===== src/rtl/hmat_alpha_stream_src_pkg.sv =====
// rtl/hmat_alpha_stream_src_pkg.sv - shared constants, state enum and width helpers
package hmat_alpha_stream_src_pkg;

  localparam int J_DEF = 14;
  localparam int I_DEF = 7;
  localparam int A_DEF = 2;
  localparam int W_DEF = 8;

  typedef enum logic [2:0] {
    IDLE,
    H_SEND,
    A_SEND,
    PAR_SEND,
    FRAME_END
  } state_t;

  function automatic int addr_w(input int i, input int a);
    return $clog2((i > a) ? i : a) + 1;
  endfunction

  // Index width never collapses to zero, even for single-entry buffers
  function automatic int idx_w(input int d);
    return (d > 1) ? $clog2(d) : 1;
  endfunction

endpackage


===== src/rtl/hmat_alpha_stream_src_if.sv =====
// rtl/hmat_alpha_stream_src_if.sv - H_row and alpha_u_col stream bundle
interface hmat_alpha_stream_src_if
  import hmat_alpha_stream_src_pkg::*;
#(
  parameter int J = J_DEF,
  parameter int W = W_DEF
);

  logic [J-1:0]   H_row;
  logic           H_row_tvalid;
  logic           H_row_tlast;
  logic           H_row_tready;
  logic [J*W-1:0] alpha_u_col;
  logic           alpha_u_col_tvalid;
  logic           alpha_u_col_tlast;
  logic           alpha_u_col_tready;

  modport master (
    output H_row, H_row_tvalid, H_row_tlast,
    output alpha_u_col, alpha_u_col_tvalid, alpha_u_col_tlast,
    input  H_row_tready, alpha_u_col_tready
  );

  modport slave (
    input  H_row, H_row_tvalid, H_row_tlast,
    input  alpha_u_col, alpha_u_col_tvalid, alpha_u_col_tlast,
    output H_row_tready, alpha_u_col_tready
  );

endinterface


===== src/rtl/hmat_alpha_stream_src_beat_ctr.sv =====
// rtl/hmat_alpha_stream_src_beat_ctr.sv - per-stream beat index, valid and last tracking
module stream_beat_ctr
  import hmat_alpha_stream_src_pkg::*;
#(
  parameter int DEPTH = 2,
  parameter int IW    = idx_w(DEPTH)
) (
  input  logic          clk,
  input  logic          rst_n,
  input  logic          go,
  input  logic          tready,
  output logic [IW-1:0] idx,
  output logic          tvalid,
  output logic          tlast,
  output logic          fin
);

  assign fin = tvalid && tready && tlast;

  // idx/tlast only move on a completed beat, so they hold under backpressure
  always_ff @(posedge clk or negedge rst_n) begin
    if (!rst_n) begin
      idx    <= '0;
      tvalid <= 1'b0;
      tlast  <= 1'b0;
    end else if (go) begin
      idx    <= '0;
      tvalid <= 1'b1;
      tlast  <= (DEPTH == 1);
    end else if (tvalid && tready) begin
      if (tlast) begin
        idx    <= '0;
        tvalid <= 1'b0;
        tlast  <= 1'b0;
      end else begin
        idx   <= idx + 1'b1;
        tlast <= (idx == IW'(DEPTH - 2));
      end
    end
  end

endmodule


===== src/rtl/hmat_alpha_stream_src.sv =====
// rtl/hmat_alpha_stream_src.sv - reloadable H-row / alpha-column stimulus source with frame repeat
module hmat_alpha_stream_src
  import hmat_alpha_stream_src_pkg::*;
#(
  parameter int J  = J_DEF,
  parameter int I  = I_DEF,
  parameter int A  = A_DEF,
  parameter int W  = W_DEF,
  parameter int AW = addr_w(I, A)
) (
  input  logic             clk,
  input  logic             rst_n,
  input  logic             wr_en,
  input  logic             wr_sel,
  input  logic [AW-1:0]    wr_addr,
  input  logic [J*W-1:0]   wr_data,
  output logic             wr_err,
  input  logic             start,
  input  logic             mode_par,
  input  logic [7:0]       n_frames,
  output logic             busy,
  output logic             done,
  hmat_alpha_stream_src_if.master strm
);

  localparam int HIW = idx_w(I);
  localparam int AIW = idx_w(A);

  logic [J-1:0]   h_buf [I];
  logic [J*W-1:0] a_buf [A];

  state_t         state, state_nx;
  logic           par_q;
  logic [7:0]     nf_q, nf_eff, frame_cnt;
  logic           h_go, a_go, h_fin, a_fin, last_frame, done_nx;
  logic           h_wr_ok, a_wr_ok, start_ok;
  logic [HIW-1:0] h_idx;
  logic [AIW-1:0] a_idx;
  logic           h_tvalid, h_tlast, a_tvalid, a_tlast;
  logic [J-1:0]   h_data;
  logic [J*W-1:0] a_data;

  assign start_ok   = (state == IDLE) && start;
  assign nf_eff     = (nf_q == 8'd0) ? 8'd1 : nf_q;
  assign last_frame = ({1'b0, frame_cnt} + 9'd1) >= {1'b0, nf_eff};
  assign h_wr_ok    = wr_en && !wr_sel && (state == IDLE) && (wr_addr < AW'(I));
  assign a_wr_ok    = wr_en &&  wr_sel && (state == IDLE) && (wr_addr < AW'(A));

  always_comb begin
    state_nx = state;
    h_go     = 1'b0;
    a_go     = 1'b0;
    done_nx  = 1'b0;
    case (state)
      IDLE: if (start) begin
        state_nx = mode_par ? PAR_SEND : H_SEND;
        h_go     = 1'b1;
        a_go     = mode_par;
      end
      H_SEND: if (h_fin) begin
        state_nx = A_SEND;
        a_go     = 1'b1;
      end
      A_SEND: if (a_fin) state_nx = FRAME_END;
      // A stream whose tvalid is already low has finished its frame
      PAR_SEND: if ((!h_tvalid || h_fin) && (!a_tvalid || a_fin)) state_nx = FRAME_END;
      FRAME_END: if (last_frame) begin
        state_nx = IDLE;
        done_nx  = 1'b1;
      end else begin
        state_nx = par_q ? PAR_SEND : H_SEND;
        h_go     = 1'b1;
        a_go     = par_q;
      end
      default: state_nx = IDLE;
    endcase
  end

  always_ff @(posedge clk or negedge rst_n) begin
    if (!rst_n) begin
      state     <= IDLE;
      par_q     <= 1'b0;
      nf_q      <= 8'd0;
      frame_cnt <= 8'd0;
      busy      <= 1'b0;
      done      <= 1'b0;
    end else begin
      state <= state_nx;
      busy  <= (state_nx != IDLE);
      done  <= done_nx;
      if (start_ok) begin
        par_q     <= mode_par;
        nf_q      <= n_frames;
        frame_cnt <= 8'd0;
      end else if (state == FRAME_END) begin
        frame_cnt <= frame_cnt + 8'd1;
      end
    end
  end

  always_ff @(posedge clk or negedge rst_n) begin
    if (!rst_n) begin
      for (int i = 0; i < I; i++) h_buf[i] <= '0;
      for (int i = 0; i < A; i++) a_buf[i] <= '0;
      wr_err <= 1'b0;
    end else begin
      if (h_wr_ok) h_buf[wr_addr[HIW-1:0]] <= wr_data[J-1:0];
      if (a_wr_ok) a_buf[wr_addr[AIW-1:0]] <= wr_data;
      if (wr_en && !h_wr_ok && !a_wr_ok) wr_err <= 1'b1;
      else if (start_ok)                 wr_err <= 1'b0;
    end
  end

  // Data is preloaded one beat ahead so the stream outputs come straight from flops
  always_ff @(posedge clk or negedge rst_n) begin
    if (!rst_n) begin
      h_data <= '0;
      a_data <= '0;
    end else begin
      if (h_go) h_data <= h_buf[0];
      else if (h_tvalid && strm.H_row_tready) h_data <= h_tlast ? '0 : h_buf[h_idx + 1'b1];
      if (a_go) a_data <= a_buf[0];
      else if (a_tvalid && strm.alpha_u_col_tready) a_data <= a_tlast ? '0 : a_buf[a_idx + 1'b1];
    end
  end

  stream_beat_ctr #(.DEPTH(I)) u_h_ctr (
    .clk    (clk),
    .rst_n  (rst_n),
    .go     (h_go),
    .tready (strm.H_row_tready),
    .idx    (h_idx),
    .tvalid (h_tvalid),
    .tlast  (h_tlast),
    .fin    (h_fin)
  );

  stream_beat_ctr #(.DEPTH(A)) u_a_ctr (
    .clk    (clk),
    .rst_n  (rst_n),
    .go     (a_go),
    .tready (strm.alpha_u_col_tready),
    .idx    (a_idx),
    .tvalid (a_tvalid),
    .tlast  (a_tlast),
    .fin    (a_fin)
  );

  assign strm.H_row              = h_data;
  assign strm.H_row_tvalid       = h_tvalid;
  assign strm.H_row_tlast        = h_tlast;
  assign strm.alpha_u_col        = a_data;
  assign strm.alpha_u_col_tvalid = a_tvalid;
  assign strm.alpha_u_col_tlast  = a_tlast;

endmodule


===== src/flat_wrapper.sv =====
// flat-port wrapper written by rule: the top's interface ports become plain ports
module hmat_alpha_stream_src_flat import hmat_alpha_stream_src_pkg::*;
#(
  parameter int J  = J_DEF,
  parameter int I  = I_DEF,
  parameter int A  = A_DEF,
  parameter int W  = W_DEF,
  parameter int AW = addr_w(I, A)
)
  (clk, rst_n, wr_en, wr_sel, wr_addr, wr_data, wr_err, start, mode_par, n_frames, busy, done, strm_H_row, strm_H_row_tvalid, strm_H_row_tlast, strm_alpha_u_col, strm_alpha_u_col_tvalid, strm_alpha_u_col_tlast, strm_H_row_tready, strm_alpha_u_col_tready);
  hmat_alpha_stream_src_if #(.J(J), .W(W)) strm_i ();
  input  logic clk;
  input  logic rst_n;
  input  logic wr_en;
  input  logic wr_sel;
  input  logic [AW-1:0] wr_addr;
  input  logic [J*W-1:0] wr_data;
  output logic wr_err;
  input  logic start;
  input  logic mode_par;
  input  logic [7:0] n_frames;
  output logic busy;
  output logic done;
  output wire logic [$bits(strm_i.H_row)-1:0] strm_H_row;
  output wire logic [$bits(strm_i.H_row_tvalid)-1:0] strm_H_row_tvalid;
  output wire logic [$bits(strm_i.H_row_tlast)-1:0] strm_H_row_tlast;
  output wire logic [$bits(strm_i.alpha_u_col)-1:0] strm_alpha_u_col;
  output wire logic [$bits(strm_i.alpha_u_col_tvalid)-1:0] strm_alpha_u_col_tvalid;
  output wire logic [$bits(strm_i.alpha_u_col_tlast)-1:0] strm_alpha_u_col_tlast;
  input wire logic [$bits(strm_i.H_row_tready)-1:0] strm_H_row_tready;
  input wire logic [$bits(strm_i.alpha_u_col_tready)-1:0] strm_alpha_u_col_tready;
  assign strm_H_row = strm_i.H_row;
  assign strm_H_row_tvalid = strm_i.H_row_tvalid;
  assign strm_H_row_tlast = strm_i.H_row_tlast;
  assign strm_alpha_u_col = strm_i.alpha_u_col;
  assign strm_alpha_u_col_tvalid = strm_i.alpha_u_col_tvalid;
  assign strm_alpha_u_col_tlast = strm_i.alpha_u_col_tlast;
  assign strm_i.H_row_tready = strm_H_row_tready;
  assign strm_i.alpha_u_col_tready = strm_alpha_u_col_tready;
  hmat_alpha_stream_src #(.J(J), .I(I), .A(A), .W(W), .AW(AW)) u_core (.clk(clk), .rst_n(rst_n), .wr_en(wr_en), .wr_sel(wr_sel), .wr_addr(wr_addr), .wr_data(wr_data), .wr_err(wr_err), .start(start), .mode_par(mode_par), .n_frames(n_frames), .busy(busy), .done(done), .strm(strm_i));
endmodule

===== config.mk =====
export PLATFORM = asap7
export DESIGN_NAME = hmat_alpha_stream_src_flat
export DESIGN_NICKNAME = d
export VERILOG_FILES = /design/src/rtl/hmat_alpha_stream_src_pkg.sv /design/src/rtl/hmat_alpha_stream_src_if.sv /design/src/rtl/hmat_alpha_stream_src_beat_ctr.sv /design/src/rtl/hmat_alpha_stream_src.sv /design/src/flat_wrapper.sv
export SDC_FILE = /design/constraint.sdc
export NUM_CORES = 1
export LEC_CHECK = 0
export BUFFER_PORTS_ARGS = -buffer_cell BUFx2_ASAP7_75t_R
export CORE_MARGIN = 1
export CORE_UTILIZATION = 60
export CORNER = BC
export CTS_BUF_LIST = BUFx16f_ASAP7_75t_R
export DETAILED_ROUTE_END_ITERATION = 16
export GPL_TIMING_DRIVEN = 0
export PLACE_DENSITY = 0.84
export SLEW_MARGIN = 10
export SYNTH_ARGS = -nofsm -noshare
export SYNTH_HDL_FRONTEND = slang
export SYNTH_SLANG_ARGS = --single-unit

===== constraint.sdc =====
# times in ps, capacitances in fF
create_clock -name clk -period 400 [get_ports clk]
set_input_delay 0 -clock clk [delete_from_list [all_inputs] [get_ports clk]]
set_output_delay 0 -clock clk [all_outputs]
set_load 2 [all_outputs]

===== asap7_excerpts/config.mk =====
# From asap7/config.mk (excerpt)
# A value set with ?= is a default, which the design's own settings replace.
export DONT_USE_CELLS          = *x1p*_ASAP7* *xp*_ASAP7*
export DONT_USE_CELLS          += SDF* ICG*
export IO_PLACER_H             ?= M4
export IO_PLACER_V             ?= M5
export MIN_ROUTING_LAYER       ?= M2
export MIN_CLK_ROUTING_LAYER   ?= M4
export MAX_ROUTING_LAYER       ?= M7

===== asap7_excerpts/tech.lef =====
# From asap7/lef/asap7_tech_1x_201209.lef (excerpt)
LAYER M1
  TYPE ROUTING ;
  DIRECTION VERTICAL ;
  PITCH 0.036 ;
  WIDTH 0.018 ;
END M1
LAYER M2
  TYPE ROUTING ;
  DIRECTION HORIZONTAL ;
  WIDTH 0.018 ;
  PITCH 0.045 0.036 ;
END M2
LAYER M3
  TYPE ROUTING ;
  DIRECTION VERTICAL ;
  PITCH 0.036 ;
  WIDTH 0.018 ;
END M3
LAYER M4
  TYPE ROUTING ;
  DIRECTION HORIZONTAL ;
  PITCH 0.048 ;
  WIDTH 0.024 ;
END M4
LAYER M5
  TYPE ROUTING ;
  DIRECTION VERTICAL ;
  PITCH 0.048 ;
  WIDTH 0.024 ;
END M5
LAYER M6
  TYPE ROUTING ;
  DIRECTION HORIZONTAL ;
  PITCH 0.064 ;
  WIDTH 0.032 ;
END M6
LAYER M7
  TYPE ROUTING ;
  DIRECTION VERTICAL ;
  PITCH 0.064 ;
  WIDTH 0.032 ;
  TYPE ROUTING ;
  DIRECTION VERTICAL ;
END M7
# From asap7/lef/asap7sc7p5t_28_R_1x_220121a.lef (excerpt)
SITE asap7sc7p5t
  CLASS CORE ;
  SIZE 0.054 BY 0.270 ;
END asap7sc7p5t

===== asap7_excerpts/setRC.tcl =====
# From asap7/setRC.tcl (excerpt)
# Resistance in kohm and capacitance in fF, per um of wire. Final timing uses extracted values instead.
set_layer_rc -layer M2 -resistance 4.62311E-02 -capacitance 1.84542E-01
set_layer_rc -layer M3 -resistance 3.63251E-02 -capacitance 1.53955E-01
set_layer_rc -layer M4 -resistance 2.03083E-02 -capacitance 1.89434E-01
set_layer_rc -layer M5 -resistance 1.93005E-02 -capacitance 1.71593E-01
set_layer_rc -layer M6 -resistance 1.18619E-02 -capacitance 1.76146E-01
set_layer_rc -layer M7 -resistance 1.25311E-02 -capacitance 1.47030E-01
set_wire_rc -signal -resistance 3.23151E-02 -capacitance 1.73323E-01
set_wire_rc -clock -resistance 5.13971E-02 -capacitance 1.44549E-01

===== asap7_excerpts/cells.lib =====
/* An excerpt, not the whole library; the values are those that the flow read. It holds, for a
   selection of cell families, the type with the most total area after synthesis (run 1). Some cells
   of the worst setup path after synthesis (run 1) are included. Some of that path's arcs have their
   delay table, with only the index points near the path's slews and loads. Where several tables fit
   an arc's edges, the slowest sets its delay; tables that set no delay on this path are left out.
   Further tables are examples, with their first few index points only. All files have the units and
   conditions of the first. Other cells, attributes and tables are omitted. */
/* asap7/lib/NLDM/asap7sc7p5t_AO_RVT_FF_nldm_211120.lib.gz */
library (asap7sc7p5t_AO_RVT_FF_nldm_211120) {
  delay_model : table_lookup;
  capacitive_load_unit (1,ff);
  leakage_power_unit : "1pW";
  time_unit : "1ps";
  voltage_unit : "1V";
  nom_temperature : 0;
  nom_voltage : 0.77;
  operating_conditions (PVT_0P77V_0C) {
    process : 1;
    temperature : 0;
    voltage : 0.77;
  }
  lu_table_template (delay_template_7x7_x1) {
    variable_1 : input_net_transition;
    variable_2 : total_output_net_capacitance;
  }
  power_lut_template (power_template_7x7_x1) {
    variable_1 : input_transition_time;
    variable_2 : total_output_net_capacitance;
  }
  cell (AO21x1_ASAP7_75t_R) {
    area : 0.08748;
    leakage_power () {
      value : 82.0151;
    }
    pin (Y) {
      direction : output;
      function : "(A1 * A2) + (B)";
      max_capacitance : 46.08;
      internal_power () {
        related_pin : "B";
        when : "(!A1 * !A2)";
        rise_power (power_template_7x7_x1) {
          index_1 ("5, 10, 20");
          index_2 ("0.72, 1.44");
          values ( \
            "0.124563, 0.130423", \
            "0.118582, 0.123404", \
            "0.11508, 0.119451" \
          );
        }
      }
    }
    pin (A1) {
      direction : input;
      capacitance : 0.620008;
      rise_capacitance : 0.620008;
      fall_capacitance : 0.611597;
    }
    pin (A2) {
      direction : input;
      capacitance : 0.634173;
      rise_capacitance : 0.634173;
      fall_capacitance : 0.634001;
    }
    pin (B) {
      direction : input;
      capacitance : 0.634463;
      rise_capacitance : 0.626818;
      fall_capacitance : 0.634463;
    }
  }
  cell (AOI22x1_ASAP7_75t_R) {
    area : 0.1458;
    pin (Y) {
      direction : output;
      function : "(!A1 * !B1) + (!A1 * !B2) + (!A2 * !B1) + (!A2 * !B2)";
      max_capacitance : 46.08;
      timing () {
        related_pin : "A2";
        timing_sense : negative_unate;
        timing_type : combinational;
        when : "(A1 * !B1 * B2)";
        cell_rise (delay_template_7x7_x1) {
          index_1 ("20, 40");
          index_2 ("0.72, 1.44");
          values ( \
            "12.3143, 14.6556", \
            "15.7947, 18.8215" \
          );
        }
      }
    }
    pin (A1) {
      direction : input;
      capacitance : 1.19891;
      rise_capacitance : 1.19891;
      fall_capacitance : 1.18192;
    }
    pin (A2) {
      direction : input;
      capacitance : 1.33496;
      rise_capacitance : 1.33496;
      fall_capacitance : 1.33453;
    }
    pin (B1) {
      direction : input;
      capacitance : 1.10319;
      rise_capacitance : 1.10246;
      fall_capacitance : 1.10319;
    }
    pin (B2) {
      direction : input;
      capacitance : 1.24856;
      rise_capacitance : 1.23395;
      fall_capacitance : 1.24856;
    }
  }
}
/* asap7/lib/NLDM/asap7sc7p5t_INVBUF_RVT_FF_nldm_220122.lib.gz */
library (asap7sc7p5t_INVBUF_RVT_FF_nldm_211120) {
  lu_table_template (delay_template_7x7_x1) {
    variable_1 : input_net_transition;
    variable_2 : total_output_net_capacitance;
  }
  cell (BUFx2_ASAP7_75t_R) {
    area : 0.0729;
    leakage_power () {
      value : 86.9786;
    }
    pin (Y) {
      direction : output;
      function : "A";
      max_capacitance : 92.16;
    }
    pin (A) {
      direction : input;
      capacitance : 0.577042;
      rise_capacitance : 0.577042;
      fall_capacitance : 0.576706;
    }
  }
  cell (BUFx6f_ASAP7_75t_R) {
    area : 0.1458;
    pin (Y) {
      direction : output;
      function : "A";
      max_capacitance : 184.32;
      timing () {
        related_pin : "A";
        timing_sense : positive_unate;
        timing_type : combinational;
        cell_fall (delay_template_7x7_x1) {
          index_1 ("5, 10, 20, 40");
          index_2 ("5.76, 11.52, 23.04");
          values ( \
            "13.293, 16.0337, 20.8956", \
            "14.9841, 17.745, 22.5971", \
            "18.0847, 20.795, 25.6444", \
            "22.59, 25.426, 30.38" \
          );
        }
      }
    }
    pin (A) {
      direction : input;
      capacitance : 1.33316;
      rise_capacitance : 1.33316;
      fall_capacitance : 1.32962;
    }
  }
}
/* asap7/lib/NLDM/asap7sc7p5t_OA_RVT_FF_nldm_211120.lib.gz */
library (asap7sc7p5t_OA_RVT_FF_nldm_211120) {
  lu_table_template (delay_template_7x7_x1) {
    variable_1 : input_net_transition;
    variable_2 : total_output_net_capacitance;
  }
  cell (OA211x2_ASAP7_75t_R) {
    area : 0.11664;
    leakage_power () {
      value : 109.87;
    }
    pin (Y) {
      direction : output;
      function : "(A1 * B * C) + (A2 * B * C)";
      max_capacitance : 92.16;
    }
    pin (A1) {
      direction : input;
      capacitance : 0.541166;
      rise_capacitance : 0.536639;
      fall_capacitance : 0.541166;
    }
    pin (A2) {
      direction : input;
      capacitance : 0.570419;
      rise_capacitance : 0.570067;
      fall_capacitance : 0.570419;
    }
    pin (B) {
      direction : input;
      capacitance : 0.437017;
      rise_capacitance : 0.437017;
      fall_capacitance : 0.430291;
    }
    pin (C) {
      direction : input;
      capacitance : 0.447261;
      rise_capacitance : 0.447261;
      fall_capacitance : 0.439142;
    }
  }
  cell (OAI21x1_ASAP7_75t_R) {
    area : 0.11664;
    pin (Y) {
      direction : output;
      function : "(!A1 * !A2) + (!B)";
      max_capacitance : 46.08;
      timing () {
        related_pin : "A2";
        timing_sense : negative_unate;
        timing_type : combinational;
        cell_rise (delay_template_7x7_x1) {
          index_1 ("5, 10, 20");
          index_2 ("0.72, 1.44");
          values ( \
            "7.62249, 9.5004", \
            "8.79694, 10.7015", \
            "10.6223, 12.7978" \
          );
        }
      }
    }
    pin (A1) {
      direction : input;
      capacitance : 1.23921;
      rise_capacitance : 1.23921;
      fall_capacitance : 1.22492;
    }
    pin (A2) {
      direction : input;
      capacitance : 1.07892;
      rise_capacitance : 1.07761;
      fall_capacitance : 1.07892;
    }
    pin (B) {
      direction : input;
      capacitance : 1.37889;
      rise_capacitance : 1.37827;
      fall_capacitance : 1.37889;
    }
  }
}
/* asap7/lib/NLDM/asap7sc7p5t_SIMPLE_RVT_FF_nldm_211120.lib.gz */
library (asap7sc7p5t_SIMPLE_RVT_FF_nldm_250407) {
  lu_table_template (delay_template_7x7) {
    variable_1 : input_net_transition;
    variable_2 : total_output_net_capacitance;
  }
  cell (NOR2x1_ASAP7_75t_R) {
    area : 0.08748;
    cell_leakage_power : 45.8729;
    leakage_power () {
      value : 45.8729;
    }
    pin (Y) {
      direction : output;
      function : "(!A * !B)";
      max_capacitance : 46.08;
    }
    pin (A) {
      direction : input;
      capacitance : 1.08944;
      rise_capacitance : 1.05275;
      fall_capacitance : 1.08944;
    }
    pin (B) {
      direction : input;
      capacitance : 1.10419;
      rise_capacitance : 1.10419;
      fall_capacitance : 1.10223;
    }
  }
  cell (OR5x1_ASAP7_75t_R) {
    area : 0.11664;
    pin (Y) {
      direction : output;
      function : "(A) + (B) + (C) + (D) + (E)";
      max_capacitance : 46.08;
      timing () {
        related_pin : "B";
        timing_sense : positive_unate;
        timing_type : combinational;
        cell_fall (delay_template_7x7) {
          index_1 ("5, 10");
          index_2 ("0.72, 1.44, 2.88");
          values ( \
            "27.619, 30.7983, 35.9428", \
            "28.5754, 31.7457, 36.8997" \
          );
        }
      }
    }
    pin (A) {
      direction : input;
      capacitance : 0.56734;
      rise_capacitance : 0.56734;
      fall_capacitance : 0.565436;
    }
    pin (B) {
      direction : input;
      capacitance : 0.522478;
      rise_capacitance : 0.511084;
      fall_capacitance : 0.522478;
    }
    pin (C) {
      direction : input;
      capacitance : 0.520474;
      rise_capacitance : 0.508527;
      fall_capacitance : 0.520474;
    }
    pin (D) {
      direction : input;
      capacitance : 0.52088;
      rise_capacitance : 0.508005;
      fall_capacitance : 0.52088;
    }
    pin (E) {
      direction : input;
      capacitance : 0.561649;
      rise_capacitance : 0.547954;
      fall_capacitance : 0.561649;
    }
  }
}
/* asap7/lib/NLDM/asap7sc7p5t_SEQ_RVT_FF_nldm_220123.lib */
library (asap7sc7p5t_SEQ_RVT_FF_nldm_220123) {
  power_lut_template (passive_power_template_7x1) {
    variable_1 : input_transition_time;
  }
  cell (DFFASRHQNx1_ASAP7_75t_R) {
    area : 0.37908;
    leakage_power () {
      value : 190.671;
    }
    pin (QN) {
      direction : output;
      function : "IQN";
      max_capacitance : 46.08;
    }
    pin (CLK) {
      direction : input;
      capacitance : 0.503152;
      rise_capacitance : 0.503152;
      fall_capacitance : 0.502958;
      internal_power () {
        when : "(!D * !RESETN * !SETN * !QN)";
        rise_power (passive_power_template_7x1) {
          index_1 ("5, 10");
          values ( \
            "0.3345, 0.32966" \
          );
        }
      }
    }
    pin (D) {
      direction : input;
      capacitance : 0.623429;
      rise_capacitance : 0.623429;
      fall_capacitance : 0.620511;
    }
    pin (RESETN) {
      direction : input;
      capacitance : 0.802909;
      rise_capacitance : 0.802909;
      fall_capacitance : 0.800303;
    }
    pin (SETN) {
      direction : input;
      capacitance : 1.16446;
      rise_capacitance : 1.16211;
      fall_capacitance : 1.16446;
    }
    ff (IQN,IQNN) {
      clear : "!SETN";
      clocked_on : "CLK";
      next_state : "!D";
      preset : "!RESETN";
    }
  }
}

# Word level (Yosys, flattened, before mapping)
# Index checks and enable logic that the tools add are counted.
totals:
  reg_bits: 479
  wordCells: 139
classes:
  n_addsub: 4
  n_lt_le_gt_ge: 9
  eq_ne: 5
  n_mux: 58
  bitwise: 5
  reduce_logical: 34
ops:
  columns: ["operator", "n"]
  rows:
  - ["$mux W112", 7]
  - ["$bwmux W224", 1]
  - ["$demux W112 S1", 1]
  - ["$bwmux W98", 1]
  - ["$mux W14", 6]
  - ["$bmux W14 S3", 1]
  - ["$demux W14 S3", 1]
  - ["$mux W1", 24]
  - ["$mux W3", 8]
  - ["$mux W8", 3]
  - ["$logic_and A1 B1 Y1", 16]
  - ["$pmux W3 S5", 1]
  - ["$reduce_bool A2 Y1", 6]
  - ["$add A8 B1 Y9 const B", 1]
  - ["$ge A9 B8 Y1", 1]
  - ["$add A8 B1 Y8 const B", 1]
  - ["$ge A4 B4 Y1 const B", 2]
  - ["$logic_not A8 Y1", 1]
  - ["$not A3 Y4", 2]
  - ["$eq A3 B2 Y1 const B", 2]
  - ["$eq A3 B3 Y1 const B", 2]
  - ["$logic_not A1 Y1", 5]
  - ["$ge A2 B2 Y1 const B", 2]
  - ["$lt A4 B1 Y1 const B", 1]
  - ["other kinds (15)", 19]

# Longest topological paths before layout
# Gate-level depths: netlist (run 1).
depth:
  ltp_word: 8
  mapped_depth: 13
  ltp_nobuf: 8

# Modules after synthesis
# From an unflattened synthesis (run 1), not the netlist that was laid out.
unflattened:
  hier_cells: 2147
  area_unflattened_um2: 327.977
modules_own_cells:
  columns: ["mod", "instances", "cells_per_inst", "area_per_inst_um2"]
  rows:
  - ["hmat_alpha_stream_src", 1, 2104, 322.276]
  - ["stream_beat_ctr at u_core.u_h_ctr", 1, 31, 4.155]
  - ["stream_beat_ctr at u_core.u_a_ctr", 1, 12, 1.545]

# Worst setup path before layout (run 1)
# Ideal clock, no wire load.
synth_timing:
  path_type: "register to register"
  startpoint: "register u_core.frame_cnt[1]"
  endpoint: "register u_core.a_data[100], in the netlist u_core.strm.alpha_u_col[100]"
  setup_time_ps: 15.4
  t_arrival_ps: 283.6
  required_time_ps: 384.6
  setup_slack_ps: 100.9
  stages_incl_launch_ff: 14
  path_buffers: 5
  synth_period_minus_slack_ps: 299.1
  cell_sequence: "DFFASRHQNx1 BUFx6f OR5x1 BUFx3 OR2x2 AND2x2 OR4x1 AO211x2 OAI21x1 BUFx3 NAND2x2 BUFx3 BUFx3 AOI22x1"
synth_via:
  elab_chain_cells: 5
  word_cells_on_any_way: 6
  cone_classes: "add/sub: 1; order compare: 1; mux: 3; reduce/logical: 1"
synth_rtl:
  columns: ["item", "line", "text"]
  rows:
  - ["from (decl)", "hmat_alpha_stream_src.sv:34", "logic [7:0] nf_q, nf_eff, frame_cnt;"]
  - ["from (signal assigned)", "hmat_alpha_stream_src.sv:96", "frame_cnt <= frame_cnt + 8'd1;"]
  - ["$add A8 B1 Y9 *", "hmat_alpha_stream_src.sv:45", "assign last_frame = ({1'b0, frame_cnt} + 9'd1) >= {1'b0, nf_eff};"]
  - ["$ge A9 B8 Y1 *", "hmat_alpha_stream_src.sv:45", null]
  - ["$mux W1 *", "hmat_alpha_stream_src.sv:67", "FRAME_END: if (last_frame) begin"]
  - ["$pmux W1 S3 *", "hmat_alpha_stream_src.sv:54", "case (state)"]
  - ["$mux W112 or $reduce_bool A2 Y1 (tied branches)", null, null]
  - ["to (signal assigned)", "hmat_alpha_stream_src.sv:122", "if (a_go) a_data <= a_buf[0];"]
  - ["to (signal assigned)", "hmat_alpha_stream_src.sv:123", "else if (a_tvalid && strm.alpha_u_col_tready) a_data <= a_tlast ? '0 : a_buf[a_idx + 1'b1];"]
  - ["to (decl)", "hmat_alpha_stream_src.sv:41", "logic [J*W-1:0] a_data;"]
# Every way passes the cells marked *; elsewhere a longest branch is shown, timed or not.
# A chain may end at the register's enable or synchronous reset.

# Final worst setup path (run 1)
layout_timing:
  startpoint: "register u_core.frame_cnt[0]"
  endpoint: "register u_core.a_data[107], in the netlist u_core.strm.alpha_u_col[107]"
# Same word-level chain as after synthesis.

# Cells and area after synthesis (run 1), for the excerpt's cell types
synth_cells_by_type:
  columns: ["cell", "n", "total_area_um2"]
  rows:
  - ["DFFASRHQNx1", 478, 181.200]
  - ["AO21x1", 372, 32.543]
  - ["NOR2x1", 327, 28.606]
  - ["AOI22x1", 113, 16.475]
  - ["OA211x2", 131, 15.280]
  - ["BUFx2", 175, 12.758]
  - ["OAI21x1", 7, 0.816]
  - ["OR5x1", 2, 0.233]
  - ["BUFx6f", 1, 0.146]
  - ["other types (26)", 523, 43.376]
  - ["all cells", 2129, 331.433]

# Cell delays on the worst setup path before layout (run 1)
# Ideal clock, no wire load.
synth_path_start:
  path_type: "register to register"
  launch_clk_at_ps: 0.0
synth_path_arcs:
  columns: ["cell", "arc", "edge_in_out", "in_slew_ps", "load_cap_fF", "cell_delay_ps"]
  rows:
  - ["DFFASRHQNx1", "CLK->QN", "rise->fall", 0.0, 1.33, 38.3]
  - ["BUFx6f", "A->Y", "fall->fall", 18.3, 6.04, 17.7]
  - ["OR5x1", "B->Y", "fall->fall", 8.8, 0.69, 28.2]
  - ["BUFx3", "A->Y", "fall->fall", 11.4, 5.84, 18.6]
  - ["OR2x2", "B->Y", "fall->fall", 12.9, 3.00, 21.2]
  - ["AND2x2", "A->Y", "fall->fall", 12.0, 0.61, 15.9]
  - ["OR4x1", "C->Y", "fall->fall", 5.4, 0.94, 26.0]
  - ["AO211x2", "C->Y", "fall->fall", 11.1, 2.30, 19.2]
  - ["OAI21x1", "A2->Y", "fall->rise", 9.9, 0.69, 8.7]
  - ["BUFx3", "A->Y", "rise->rise", 13.3, 5.56, 18.4]
  - ["NAND2x2", "A->Y", "rise->fall", 14.4, 3.58, 9.5]
  - ["BUFx3", "A->Y", "fall->fall", 18.7, 8.01, 22.7]
  - ["BUFx3", "A->Y", "fall->fall", 16.5, 13.35, 26.4]
  - ["AOI22x1", "A2->Y", "fall->rise", 25.0, 0.62, 12.8]
synth_path_end:
  t_arrival_ps: 283.6
  required_time_ps: 384.6
  setup_slack_ps: 100.9

==> flow_metrics.env, run 1 <==
export IMPL_grt_start_max_net_pins=121
export IMPL_cts_sinks=478
export IMPL_max_clock_path_buffers=3
export IMPL_setup_total_negative_slack_ps=0
export IMPL_flop_pwr_share=0.412
export IMPL_rr_worst_depth=12
export IMPL_initial_core_util=0.609
export IMPL_timing_critical_path_slowest_cell_delay_ps=57
export IMPL_gp_congestion=0.595
export IMPL_power_report_internal_total_mw=5.78
export IMPL_switching_power_mw=3.07
export IMPL_floorplan_io_pins=265
export IMPL_die_area_um2=650
export IMPL_setup_viol=0
export IMPL_clkTransAtPathRegs_ps=16
export IMPL_finalHoldViolations=0
export IMPL_layout_cells_non_filler=3796
export IMPL_route_final_wire_length_um=9620
export IMPL_routed_via_count=29100
export IMPL_drtAntennaViolNets=0
export IMPL_postLayoutCoreUtil=0.807
export IMPL_clkLatencyLatePin_ps=65
export IMPL_drc_errors=0
export IMPL_yosysUniqueCellTypes=35
export IMPL_regToRegEndpoint="u_core.strm.alpha_u_col[107]"
export IMPL_detailedRoute_firstPassIterationCount=4
export IMPL_max_slew_margin_rel=0.0995
export IMPL_drive_gt1_frac=0.407
export IMPL_chipHeight_um=25.5
export IMPL_critical_path_top_cell_by_count="BUFx3_ASAP7_75t_R"
export IMPL_numPortBuffers=249
export IMPL_fp_coreArea_um2=544
export IMPL_n_diodes=0
export IMPL_grt_pass1_wl_um=14200
export IMPL_power_density_nw_per_um2=20100
export IMPL_cts_repair_timing_setup_buffer_count=0
export IMPL_fillers=2173
export IMPL_critPathRequiredTime_ps=445
export IMPL_p_comb_frac=0.445
export IMPL_detail_route_iter0_violations=766
export IMPL_timing_critical_path_arrival_ps=390
export IMPL_dieWidth_um=25.5
export IMPL_clock_tree_root_cell="BUFx16f_ASAP7_75t_R"
export IMPL_cts_inserted_buffers=25
export IMPL_worst_clock_skew_ps=7.69
export IMPL_timing_fmax_mhz=2900
export IMPL_syn_instance_count=2129
export IMPL_timing_worst_slew_pin_value_ps=288
export IMPL_p_leak_nw=222
export IMPL_placedCellCount=3032
export IMPL_ir_worst_vdd_uv=6340
export IMPL_power_share_clock=0.143
export IMPL_timing_hold_worst_path_depth=5
export IMPL_number_of_global_route_vias_before_repair=26100
export IMPL_final_period_minus_worst_setup_slack_ps=345
export IMPL_wire_per_inst_um=2.53
export IMPL_timing_critical_path_cells="OR5x1, BUFx3, OR2x2, AND2x2, OR4x1, AO211x2, OAI21x1, BUFx3, NAND2x2, BUFx3, BUFx3, AOI22x1"
export IMPL_postSynthRegisterBits=478
export IMPL_critical_hold_path_startpoint="wr_data[0]"
export IMPL_power_switching_share=0.347
export IMPL_dp_final_hpwl_um=5620
export IMPL_hold_path_end="u_core.h_buf[70]"
export IMPL_num_nets_final=3737
export IMPL_timing_max_cap_violations=0
export IMPL_tritoncts="done"
export IMPL_fin_crit_sh=0.863
export IMPL_endpoint_kind="flop"
export IMPL_status="complete, no violations"
export IMPL_ys_warn_count=1
export IMPL_critPathKind="reg2reg"
export IMPL_synth_avg_cell_area_um2=0.156
export IMPL_global_route_overflow_total=0
export IMPL_crit_path_max_fanout=10
export IMPL_r2r_start="u_core.frame_cnt[0]"
export IMPL_final_count_of_pins_violating_max_slew=0
export IMPL_start_kind="flop"
export IMPL_seq_area_frac_synth=0.547
export IMPL_cpMaxStageDelayCell="DFFASRHQNx1_ASAP7_75t_R"
export IMPL_route_detailed_vias_per_inst=7.67
export IMPL_ctsHtreeMaxLevel=1
export IMPL_synthToLayoutAreaGrowth_pct=32.6
export IMPL_reg_to_reg_setup_timing_slack_ps=55
export IMPL_hold_crit_path_type="in2reg"
export IMPL_rsz0062_at_grt="no"
export IMPL_synth_area_um2=331
export IMPL_globalRouteTotalUtil=0.169
export IMPL_placementRows=86
## cell usage after synthesis
cell type | number | area [um^2]
XOR2x2_ASAP7_75t_R | 5 | 0.802
AO211x2_ASAP7_75t_R | 1 | 0.233
DFFASRHQNx1_ASAP7_75t_R | 478 | 181
NAND2x2_ASAP7_75t_R | 1 | 0.146
BUFx6f_ASAP7_75t_R | 1 | 0.146
AOI21x1_ASAP7_75t_R | 16 | 1.87
INVx1_ASAP7_75t_R | 159 | 6.95
OR2x2_ASAP7_75t_R | 14 | 1.22
BUFx3_ASAP7_75t_R | 12 | 1.05
AO22x1_ASAP7_75t_R | 2 | 0.262
XNOR2x2_ASAP7_75t_R | 2 | 0.321
NAND2x1_ASAP7_75t_R | 24 | 2.10
AO32x1_ASAP7_75t_R | 1 | 0.117
OR4x1_ASAP7_75t_R | 5 | 0.510
NAND3x1_ASAP7_75t_R | 2 | 0.321
OA21x2_ASAP7_75t_R | 42 | 4.29
OAI21x1_ASAP7_75t_R | 7 | 0.816
OR5x1_ASAP7_75t_R | 2 | 0.233
MAJx2_ASAP7_75t_R | 2 | 0.262
AO221x1_ASAP7_75t_R | 3 | 0.437
TIEHIx1_ASAP7_75t_R | 1 | 0.0437
AOI22x1_ASAP7_75t_R | 113 | 16.5
AOI211x1_ASAP7_75t_R | 2 | 0.350
BUFx2_ASAP7_75t_R | 175 | 12.8
AO21x1_ASAP7_75t_R | 372 | 32.5
NOR2x2_ASAP7_75t_R | 1 | 0.146
AND3x1_ASAP7_75t_R | 18 | 1.57
OA222x2_ASAP7_75t_R | 1 | 0.175
OA22x2_ASAP7_75t_R | 28 | 4.08
OR3x1_ASAP7_75t_R | 126 | 11.0
OAI22x1_ASAP7_75t_R | 3 | 0.437
OA211x2_ASAP7_75t_R | 131 | 15.3
AND4x1_ASAP7_75t_R | 7 | 0.714
NOR2x1_ASAP7_75t_R | 327 | 28.6
AND2x2_ASAP7_75t_R | 45 | 3.94
## layout by cell type, fill, tap and decap left out, drive strengths merged, types with 14 or more instances in the layout
master / n
AND3: 18
AND2: 45
AOI22: 113
AOI21: 16
OR2: 14
NAND2: 25
NOR2: 328
AO21: 372
DFFASRHQN: 478
OA22: 28
OA211: 131
OR3: 126
OA21: 42
BUF: 1185
INV: 179
TIEHI: 478
## worst max-delay path by stage
stage,startpoint,end,depth (start not counted)
after global routing,u_core.frame_cnt[0],u_core.strm.alpha_u_col[85],12
final,u_core.frame_cnt[0],u_core.strm.alpha_u_col[107],12
after floorplan,u_core.frame_cnt[1],u_core.strm.alpha_u_col[100],13
after CTS,u_core.frame_cnt[0],u_core.strm.alpha_u_col[104],12
after global placement,rst_n,u_core.strm.H_row[4],1
after detailed placement,u_core.frame_cnt[0],u_core.strm.alpha_u_col[90],12
## state kept, by name, summed over array words and instances, names as in the netlist
register,flops
u_core.frame_cnt,8
u_core.u_h_ctr.tlast,1
u_core.state,3
u_core.u_h_ctr.tvalid,1
u_core.strm.alpha_u_col,112
u_core.done,1
u_core.wr_err,1
u_core.par_q,1
u_core.u_a_ctr.tlast,1
u_core.nf_q,8
u_core.a_buf,224
u_core.busy,1
u_core.u_h_ctr.idx,3
u_core.h_buf,98
u_core.strm.H_row,14
u_core.u_a_ctr.tvalid,1
## critical path: cells and delay by family, from the launching register on
family,cells,cell delay (ps)
and+or+nand+nor,5,112
buffers and inverters,4,100
AOI/OAI and AO/OA,3,45
DFF,1,57
## cell families after synthesis
group | count (synthesis) | share of synthesized area
AO/OA/AOI/OAI | 722 | 0.233
AND/OR/NAND/NOR | 572 | 0.152
flip-flops | 478 | 0.547
buffers and inverters | 347 | 0.0631
XOR/XNOR | 7 | 0.00339
adder cells (fa/ha/maj) | 2 | 0.000792
other | 1 | 0.000132
## final cells by class
class,instances,area [um^2],area share
sequential,478,181,0.412
multi-input combinational,1303,129,0.294
timing repair buffer,972,72.3,0.165
tie,478,20.9,0.0476
buffer,188,14.0,0.0318
clock buffer,25,8.02,0.0183
inverter,159,6.95,0.0158
tap,172,5.02,0.0114
clock inverter,21,1.75,0.00398
## power groups by stage
stage	combinational (mW)	clock, mW	sequential (mW)
2_1_floorplan	2.82	0	3.56
3_3_place_gp	3.42	0	3.71
3_5_place_dp	3.48	0	3.65
4_1_cts	3.78	1.25	3.61
5_1_grt	4.06	1.30	3.67
6_report	3.94	1.26	3.65
## what timing repair did
item / CTS / global route
hold endpoints to repair: 667 / 135
hold buffers: 616 / 102
gates resized for setup: 0 / 0
## through the flow
step | hold WS (ps) | total power, mW | setup slack [ps] | instance area [um^2]
floorplan | -16.9 | 6.38 | 101 | 352
global placement | 14.9 | 7.13 | -220 | 375
detailed placement | 6.42 | 7.13 | 67.6 | 377
CTS | -43.5 | 8.64 | 58.6 | 432
global route | -0.847 | 9.04 | 45.2 | 439
finish | 1.65 | 8.85 | 54.6 | 439
## layer usage
| metal | vias up | routed length [um] | GRT usage | share of wire |
|---|---|---|---|---|
| M7 | - | 1 | 0 | 0.00010 |
| M6 | 2 | 1 | 0 | 0.00010 |
| M5 | 4 | 396 | 0.0414 | 0.041 |
| M4 | 390 | 1500 | 0.0322 | 0.16 |
| M3 | 3408 | 5040 | 0.373 | 0.52 |
| M2 | 15600 | 2680 | 0.382 | 0.28 |
| M1 | 9721 | - | - | - |
No activity file was read; power rests on OpenSTA's default activity.
==> inputs of run 2 (changes only) <==
--- a/config.mk
+++ b/config.mk
@@ -6,6 +6,7 @@
 export NUM_CORES = 1
 export LEC_CHECK = 0
 export BUFFER_PORTS_ARGS = -buffer_cell BUFx2_ASAP7_75t_R
+export CORE_ASPECT_RATIO = 2
 export CORE_MARGIN = 1
 export CORE_UTILIZATION = 60
 export CORNER = BC
==> run 2 against run 1 <==
Non-clock buffer count shrank 17. Clock power shrank 11%. Die area grew 0.88%. Largest power group unchanged. Largest cell class unchanged.
==> flow_metrics.env, run 2 (same netlist as run 1, synthesis figures left out) <==
export IMPL_status="complete, no violations"
export IMPL_gp_congestion=0.613
export IMPL_max_clock_path_buffers=3
export IMPL_critPathRequiredTime_ps=443
export IMPL_endpoint_kind="flop"
export IMPL_power_share_clock=0.128
export IMPL_seqCellArea_um2=181
export IMPL_numPortBuffers=249
export IMPL_num_nets_final=3716
export IMPL_critPathKind="reg2reg"
export IMPL_wl_m4_um=1460
export IMPL_p_leak_nw=220
export IMPL_timing_worst_slew_pin_value_ps=307
export IMPL_rsz0062_at_grt="no"
export IMPL_reg_to_reg_setup_timing_slack_ps=47
export IMPL_globalRouteTotalUtil=0.175
export IMPL_cts_sinks=478
export IMPL_most_common_library_cell_in_the_layout_ignoring_fill_and_taps="BUFx2_ASAP7_75t_R"
export IMPL_power_switching_share=0.351
export IMPL_ir_worst_vdd_uv=14800
export IMPL_route_detailed_vias_per_inst=7.39
export IMPL_placedCellCount=3103
export IMPL_timing_max_cap_violations=0
export IMPL_r2r_start="u_core.frame_cnt[0]"
export IMPL_synthToLayoutAreaGrowth_pct=32.3
export IMPL_worst_clock_skew_ps=8.82
export IMPL_initial_core_util=0.607
export IMPL_cts_inserted_buffers=21
export IMPL_number_of_global_route_vias_before_repair=26300
export IMPL_detailroute_wirelength_m3_um=5470
export IMPL_routed_via_count=28400
export IMPL_pnr_total_power_mw=8.75
export IMPL_finalHoldViolations=0
export IMPL_max_slew_margin_rel=0.0416
export IMPL_placementRows=122
export IMPL_clock_tree_root_cell="BUFx16f_ASAP7_75t_R"
export IMPL_start_kind="flop"
export IMPL_dp_final_hpwl_um=6250
export IMPL_fp_coreArea_um2=546
export IMPL_final_count_of_pins_violating_max_slew=0
export IMPL_timing_critical_path_cells="OR5x1, BUFx3, OR2x2, AND2x2, OR4x1, AO211x2, OAI21x1, BUFx3, NAND2x2, BUFx3, BUFx3, AOI22x1"
export IMPL_setup_viol=0
export IMPL_area_of_combinational_cells_with_multiple_inputs_um2=129
export IMPL_cpMaxStageDelayCell="DFFASRHQNx1_ASAP7_75t_R"
export IMPL_timing_critical_path_arrival_ps=397
export IMPL_global_route_overflow_total=0
export IMPL_flop_pwr_share=0.419
export IMPL_detailedRoute_firstPassIterationCount=4
export IMPL_timing_hold_worst_path_depth=6
export IMPL_ctsHtreeMaxLevel=1
export IMPL_final_period_minus_worst_setup_slack_ps=353
export IMPL_chipHeight_um=35.2
export IMPL_critical_path_top_cell_by_count="BUFx3_ASAP7_75t_R"
export IMPL_hold_crit_path_type="in2reg"
export IMPL_power_report_internal_total_mw=5.68
export IMPL_drive_gt1_frac=0.403
export IMPL_drtAntennaViolNets=0
export IMPL_fin_crit_sh=0.884
export IMPL_final_cell_mix="1,124 x BUFx2_ASAP7_75t_R, 478 x DFFASRHQNx1_ASAP7_75t_R, 478 x TIEHIx1_ASAP7_75t_R, 372 x AO21x1_ASAP7_75t_R, 327 x NOR2x1_ASAP7_75t_R"
export IMPL_rr_worst_depth=12
export IMPL_power_density_nw_per_um2=20000
export IMPL_layout_cells_non_filler=3842
export IMPL_regToRegEndpoint="u_core.strm.alpha_u_col[108]"
export IMPL_floorplan_io_pins=265
export IMPL_detail_route_iter0_violations=925
export IMPL_clkLatencyLatePin_ps=64
export IMPL_crit_path_max_fanout=10
export IMPL_n_diodes=0
export IMPL_post_cts_resized=0
export IMPL_cp_startpoint="u_core.frame_cnt[0]"
export IMPL_switching_power_mw=3.07
export IMPL_timing_fmax_mhz=2830
export IMPL_drt_m2_wl_um=2470
export IMPL_tritoncts="done"
export IMPL_timing_critical_path_slowest_cell_delay_ps=58
export IMPL_post_dp_area_um2=379
export IMPL_grt_start_max_net_pins=116
export IMPL_drc_errors=0
export IMPL_final_hold_worst_slack_ps=0.972
export IMPL_wire_per_inst_um=2.57
export IMPL_regMostFlops="u_core.a_buf"
export IMPL_setup_total_negative_slack_ps=0
export IMPL_dieWidth_um=18.6
export IMPL_worst_setup_path_endpoint="u_core.strm.alpha_u_col[108]"
export IMPL_finish_instance_area_um2=438
export IMPL_die_area_um2=656
export IMPL_largest_reg_flops=224
export IMPL_clkTransAtPathRegs_ps=18
export IMPL_route_final_wire_length_um=9860
export IMPL_fillers=2083
export IMPL_p_comb_frac=0.453
export IMPL_grt_pass1_wl_um=14600
==> run 2: metrics by stage <==
step                setup WS, ps  utilization
floorplan                    101            -
global placement            -231        0.691
detailed placement          62.5        0.694
CTS                         51.5        0.793
global route                42.5        0.803
finish                      46.5        0.803
==> run 2: cell type report <==
class,instances,area share
multi-input combinational,1303,0.295
buffer,188,0.0318
timing repair buffer,955,0.162
clock buffer,21,0.0154
tie,478,0.0477
tap,244,0.0162
clock inverter,16,0.00256
sequential,478,0.413
inverter,159,0.0159
==> run 2: what timing repair did <==
action                                 in CTS  in global routing
hold buffers                              630                 71
setup buffers                               0                  0
endpoints found under the hold margin     510                131
==> run 2: power groups by stage <==
stage	logic (mW)	clock network [mW]	registers (mW)
2_1_floorplan	2.82	0	3.56
3_5_place_dp	3.51	0	3.67
3_3_place_gp	3.45	0	3.73
6_report	3.97	1.12	3.67
5_1_grt	4.08	1.15	3.69
4_1_cts	3.82	1.11	3.63
==> run 2: how the worst min path moves through the flow <==
stage                     start                end  slack [ps]
floorplan                 rst_n    u_core.a_buf[0]         -17
global placement    n_frames[2]     u_core.nf_q[2]          15
detailed placement        rst_n  u_core.a_buf[179]           8
CTS                 wr_data[12]   u_core.h_buf[96]         -39
global route        wr_data[11]   u_core.h_buf[95]         0.3
finish              wr_data[19]  u_core.a_buf[131]           1
==> run 2: metal layers <==
| layer | vias up | global-route usage | share of wire |
|---|---|---|---|
| M1 | 9674 | - | - |
| M2 | 15100 | 0.352 | 0.25 |
| M3 | 3280 | 0.415 | 0.55 |
| M4 | 339 | 0.0367 | 0.15 |
| M5 | 2 | 0.0476 | 0.047 |
| M6 | 0 | 0 | 0 |
| M7 | - | 0 | 0 |
==> run 2: worst max-delay path: cells and delay by family, from the launching register on <==
kind	cells	cell delay, ps
compound gates	3	47
simple gates	5	112
flops	1	58
buf+inv	4	101
==> inputs of run 3 (changes only) <==
--- a/config.mk
+++ b/config.mk
@@ -13,7 +13,8 @@
 export CTS_BUF_LIST = BUFx16f_ASAP7_75t_R
 export DETAILED_ROUTE_END_ITERATION = 16
 export GPL_TIMING_DRIVEN = 0
-export PLACE_DENSITY = 0.84
+export HOLD_SLACK_MARGIN = 15.0
+export PLACE_DENSITY = 0.87
 export SLEW_MARGIN = 10
 export SYNTH_ARGS = -nofsm -noshare
 export SYNTH_HDL_FRONTEND = slang
==> constraint.sdc (replaced) <==
# times in ps, capacitances in fF
create_clock -name clk -period 400 [get_ports clk]
set_input_delay 0 -clock clk [delete_from_list [all_inputs] [get_ports clk]]
set_output_delay 0 -clock clk [all_outputs]
set_load 0.5 [all_outputs]
==> run 3 against run 2 <==
Flip-flop and latch count stayed put. Largest cell class unchanged. First-iteration DRC count is 17% higher. Wire length is 12% higher. Non-clock buffer count up 146. Via count rose by 8.9%. Worst setup slack lost 6.8 ps. Maximum frequency fell by 1.9%. Register-to-register slack got worse by 7 ps. Total power up 0.81%. Clock skew up 1.0 ps.
==> flow_metrics.env, run 3 (same netlist as run 1, synthesis figures left out) <==
export IMPL_tritoncts="done"
export IMPL_regToRegEndpoint="u_core.strm.alpha_u_col[67]"
export IMPL_power_density_nw_per_um2=19600
export IMPL_top_signal_layer_used="M7"
export IMPL_final_cell_mix="1,271 x BUFx2_ASAP7_75t_R, 478 x DFFASRHQNx1_ASAP7_75t_R, 478 x TIEHIx1_ASAP7_75t_R, 372 x AO21x1_ASAP7_75t_R, 327 x NOR2x1_ASAP7_75t_R"
export IMPL_timing_critical_path_arrival_ps=404
export IMPL_detail_route_iter0_violations=1081
export IMPL_seqCellArea_um2=181
export IMPL_r2r_start="u_core.frame_cnt[0]"
export IMPL_detailedPlace_worstSlack_ps=60.7
export IMPL_routed_via_count=30900
export IMPL_ir_worst_vdd_uv=13400
export IMPL_dp_final_hpwl_um=6360
export IMPL_setup_total_negative_slack_ps=0
export IMPL_critPathRequiredTime_ps=444
export IMPL_fillers=1840
export IMPL_final_count_of_pins_violating_max_slew=0
export IMPL_cts_inserted_buffers=22
export IMPL_hold_crit_path_type="in2reg"
export IMPL_clkTransAtPathRegs_ps=19
export IMPL_floorplan_io_pins=265
export IMPL_grt_start_max_net_pins=119
export IMPL_area_of_combinational_cells_with_multiple_inputs_um2=129
export IMPL_initial_core_util=0.607
export IMPL_cp_startpoint="u_core.frame_cnt[0]"
export IMPL_reg_to_reg_setup_timing_slack_ps=40
export IMPL_chipHeight_um=35.2
export IMPL_detailedRoute_firstPassIterationCount=5
export IMPL_grt_pass1_wl_um=15000
export IMPL_global_route_overflow_total=0
export IMPL_wire_per_inst_um=2.76
export IMPL_fin_ws_ps=39.7
export IMPL_timing_critical_path_cells="OR5x1, BUFx3, OR2x2, AND2x2, OR4x1, AO211x2, OAI21x1, BUFx3, NAND2x2, BUFx3, BUFx3, AOI22x1"
export IMPL_ctsHtreeMaxLevel=1
export IMPL_largest_reg_flops=224
export IMPL_detailroute_wirelength_m3_um=6030
export IMPL_cpLargestDelayFamily="simple AND/OR/NAND/NOR gates"
export IMPL_finalHoldViolations=0
export IMPL_worst_clock_skew_ps=9.83
export IMPL_status="complete, no violations"
export IMPL_start_kind="flop"
export IMPL_placementRows=122
export IMPL_p_leak_nw=227
export IMPL_clkLatencyLatePin_ps=64
export IMPL_crit_buf_inv=4
export IMPL_setup_viol=0
export IMPL_timing_max_cap_violations=0
export IMPL_regMostFlops="u_core.a_buf"
export IMPL_cts_sinks=478
export IMPL_max_clock_path_buffers=3
export IMPL_rsz0062_at_grt="no"
export IMPL_post_cts_resized=0
export IMPL_timing_worst_slew_pin_value_ps=260
export IMPL_critPathKind="reg2reg"
export IMPL_gp_congestion=0.632
export IMPL_endpoint_kind="flop"
export IMPL_drtAntennaViolNets=0
export IMPL_crit_cells=12
export IMPL_fin_crit_sh=0.901
export IMPL_numPortBuffers=249
export IMPL_num_nets_final=3863
export IMPL_number_of_global_route_vias_before_repair=26300
export IMPL_max_slew_margin_rel=0.189
export IMPL_globalRouteTotalUtil=0.182
export IMPL_timing_fmax_mhz=2780
export IMPL_timing_critical_path_slowest_cell_delay_ps=58
export IMPL_worst_setup_path_endpoint="u_core.strm.alpha_u_col[67]"
export IMPL_drive_gt1_frac=0.426
export IMPL_crit_path_max_fanout=10
export IMPL_dieWidth_um=18.6
export IMPL_route_final_wire_length_um=11000
export IMPL_n_diodes=0
export IMPL_wl_m4_um=1810
export IMPL_rr_worst_depth=12
export IMPL_clock_tree_root_cell="BUFx16f_ASAP7_75t_R"
export IMPL_die_area_um2=656
export IMPL_critical_path_top_cell_by_count="BUFx3_ASAP7_75t_R"
export IMPL_route_detailed_vias_per_inst=7.75
export IMPL_most_common_library_cell_in_the_layout_ignoring_fill_and_taps="BUFx2_ASAP7_75t_R"
export IMPL_synthToLayoutAreaGrowth_pct=35.8
export IMPL_drt_m2_wl_um=2530
export IMPL_drc_errors=0
export IMPL_final_period_minus_worst_setup_slack_ps=360
export IMPL_cpMaxStageDelayCell="DFFASRHQNx1_ASAP7_75t_R"
export IMPL_fp_coreArea_um2=546
run 3: cell types whose count changed in the layout (fill, tap and decap cells not counted):
cell / previous run / this run
CKINVDCx16_ASAP7_75t_R: 0 / 1
CKINVDCx6p67_ASAP7_75t_R: 0 / 1
BUFx16f_ASAP7_75t_R: 25 / 26
INVx1_ASAP7_75t_R: 161 / 162
INVx2_ASAP7_75t_R: 8 / 4
BUFx2_ASAP7_75t_R: 1124 / 1271
INVx8_ASAP7_75t_R: 1 / 0
INVx4_ASAP7_75t_R: 2 / 3
run 3: worst min-delay path: stages:
cell and delay, ps:
BUFx2_ASAP7_75t_R 11, BUFx2_ASAP7_75t_R 12, BUFx2_ASAP7_75t_R 12, BUFx2_ASAP7_75t_R 12, BUFx2_ASAP7_75t_R 22, AO21x1_ASAP7_75t_R 21
run 3: routing by layer:
metal | vias up | track usage
M5 | 20 | 0.0600
M1 | 9968 | -
M7 | - | 0
M3 | 4329 | 0.422
M2 | 16100 | 0.358
M6 | 10 | 0
M4 | 531 | 0.0440
run 3: how the worst min path moves through the flow:
| stage | from | endpoint | slack [ps] | depth (start not counted) |
|---|---|---|---|---|
| floorplan | rst_n | u_core.a_buf[0] | -17 | 0 |
| global placement | n_frames[2] | u_core.nf_q[2] | 15 | 2 |
| detailed placement | rst_n | u_core.strm.H_row[7] | 7 | 1 |
| CTS | wr_data[51] | u_core.a_buf[51] | -49 | 2 |
| global route | wr_data[10] | u_core.h_buf[52] | 13 | 6 |
| finish | wr_data[10] | u_core.h_buf[52] | 16 | 6 |
run 3: timing repair:
action                                 4_1_cts  5_1_grt
setup buffers                                0        0
endpoints found under the hold margin      549      226
hold buffers                               632      216
run 3: layout make-up:
type | count | area share
inverter | 159 | 0.0155
clock buffer | 23 | 0.0164
timing repair buffer | 1101 | 0.181
clock inverter | 15 | 0.00369
buffer | 188 | 0.0310
multi-input combinational | 1303 | 0.287
sequential | 478 | 0.403
tap | 244 | 0.0158
tie | 478 | 0.0465
run 3: stage by stage:
step	cells	instance area [um^2]	power, mW	hold slack [ps]	util
after floorplan	2606	352	6.24	-16.9	-
after global placement	3099	378	7.03	14.9	0.691
after detailed placement	3103	379	7.03	6.90	0.694
after CTS	3773	434	8.47	-49.1	0.795
after global routing	3989	450	8.96	13.0	0.824
final	3989	450	8.82	16.1	0.824
run 3: report_power, final:
| part | switching [mW] | internal [mW] | leakage (nW) |
|---|---|---|---|
| Combinational | 1.74 | 2.19 | 159 |
| Clock | 0.654 | 0.550 | 8.44 |
| Sequential | 0.676 | 3.01 | 59.5 |
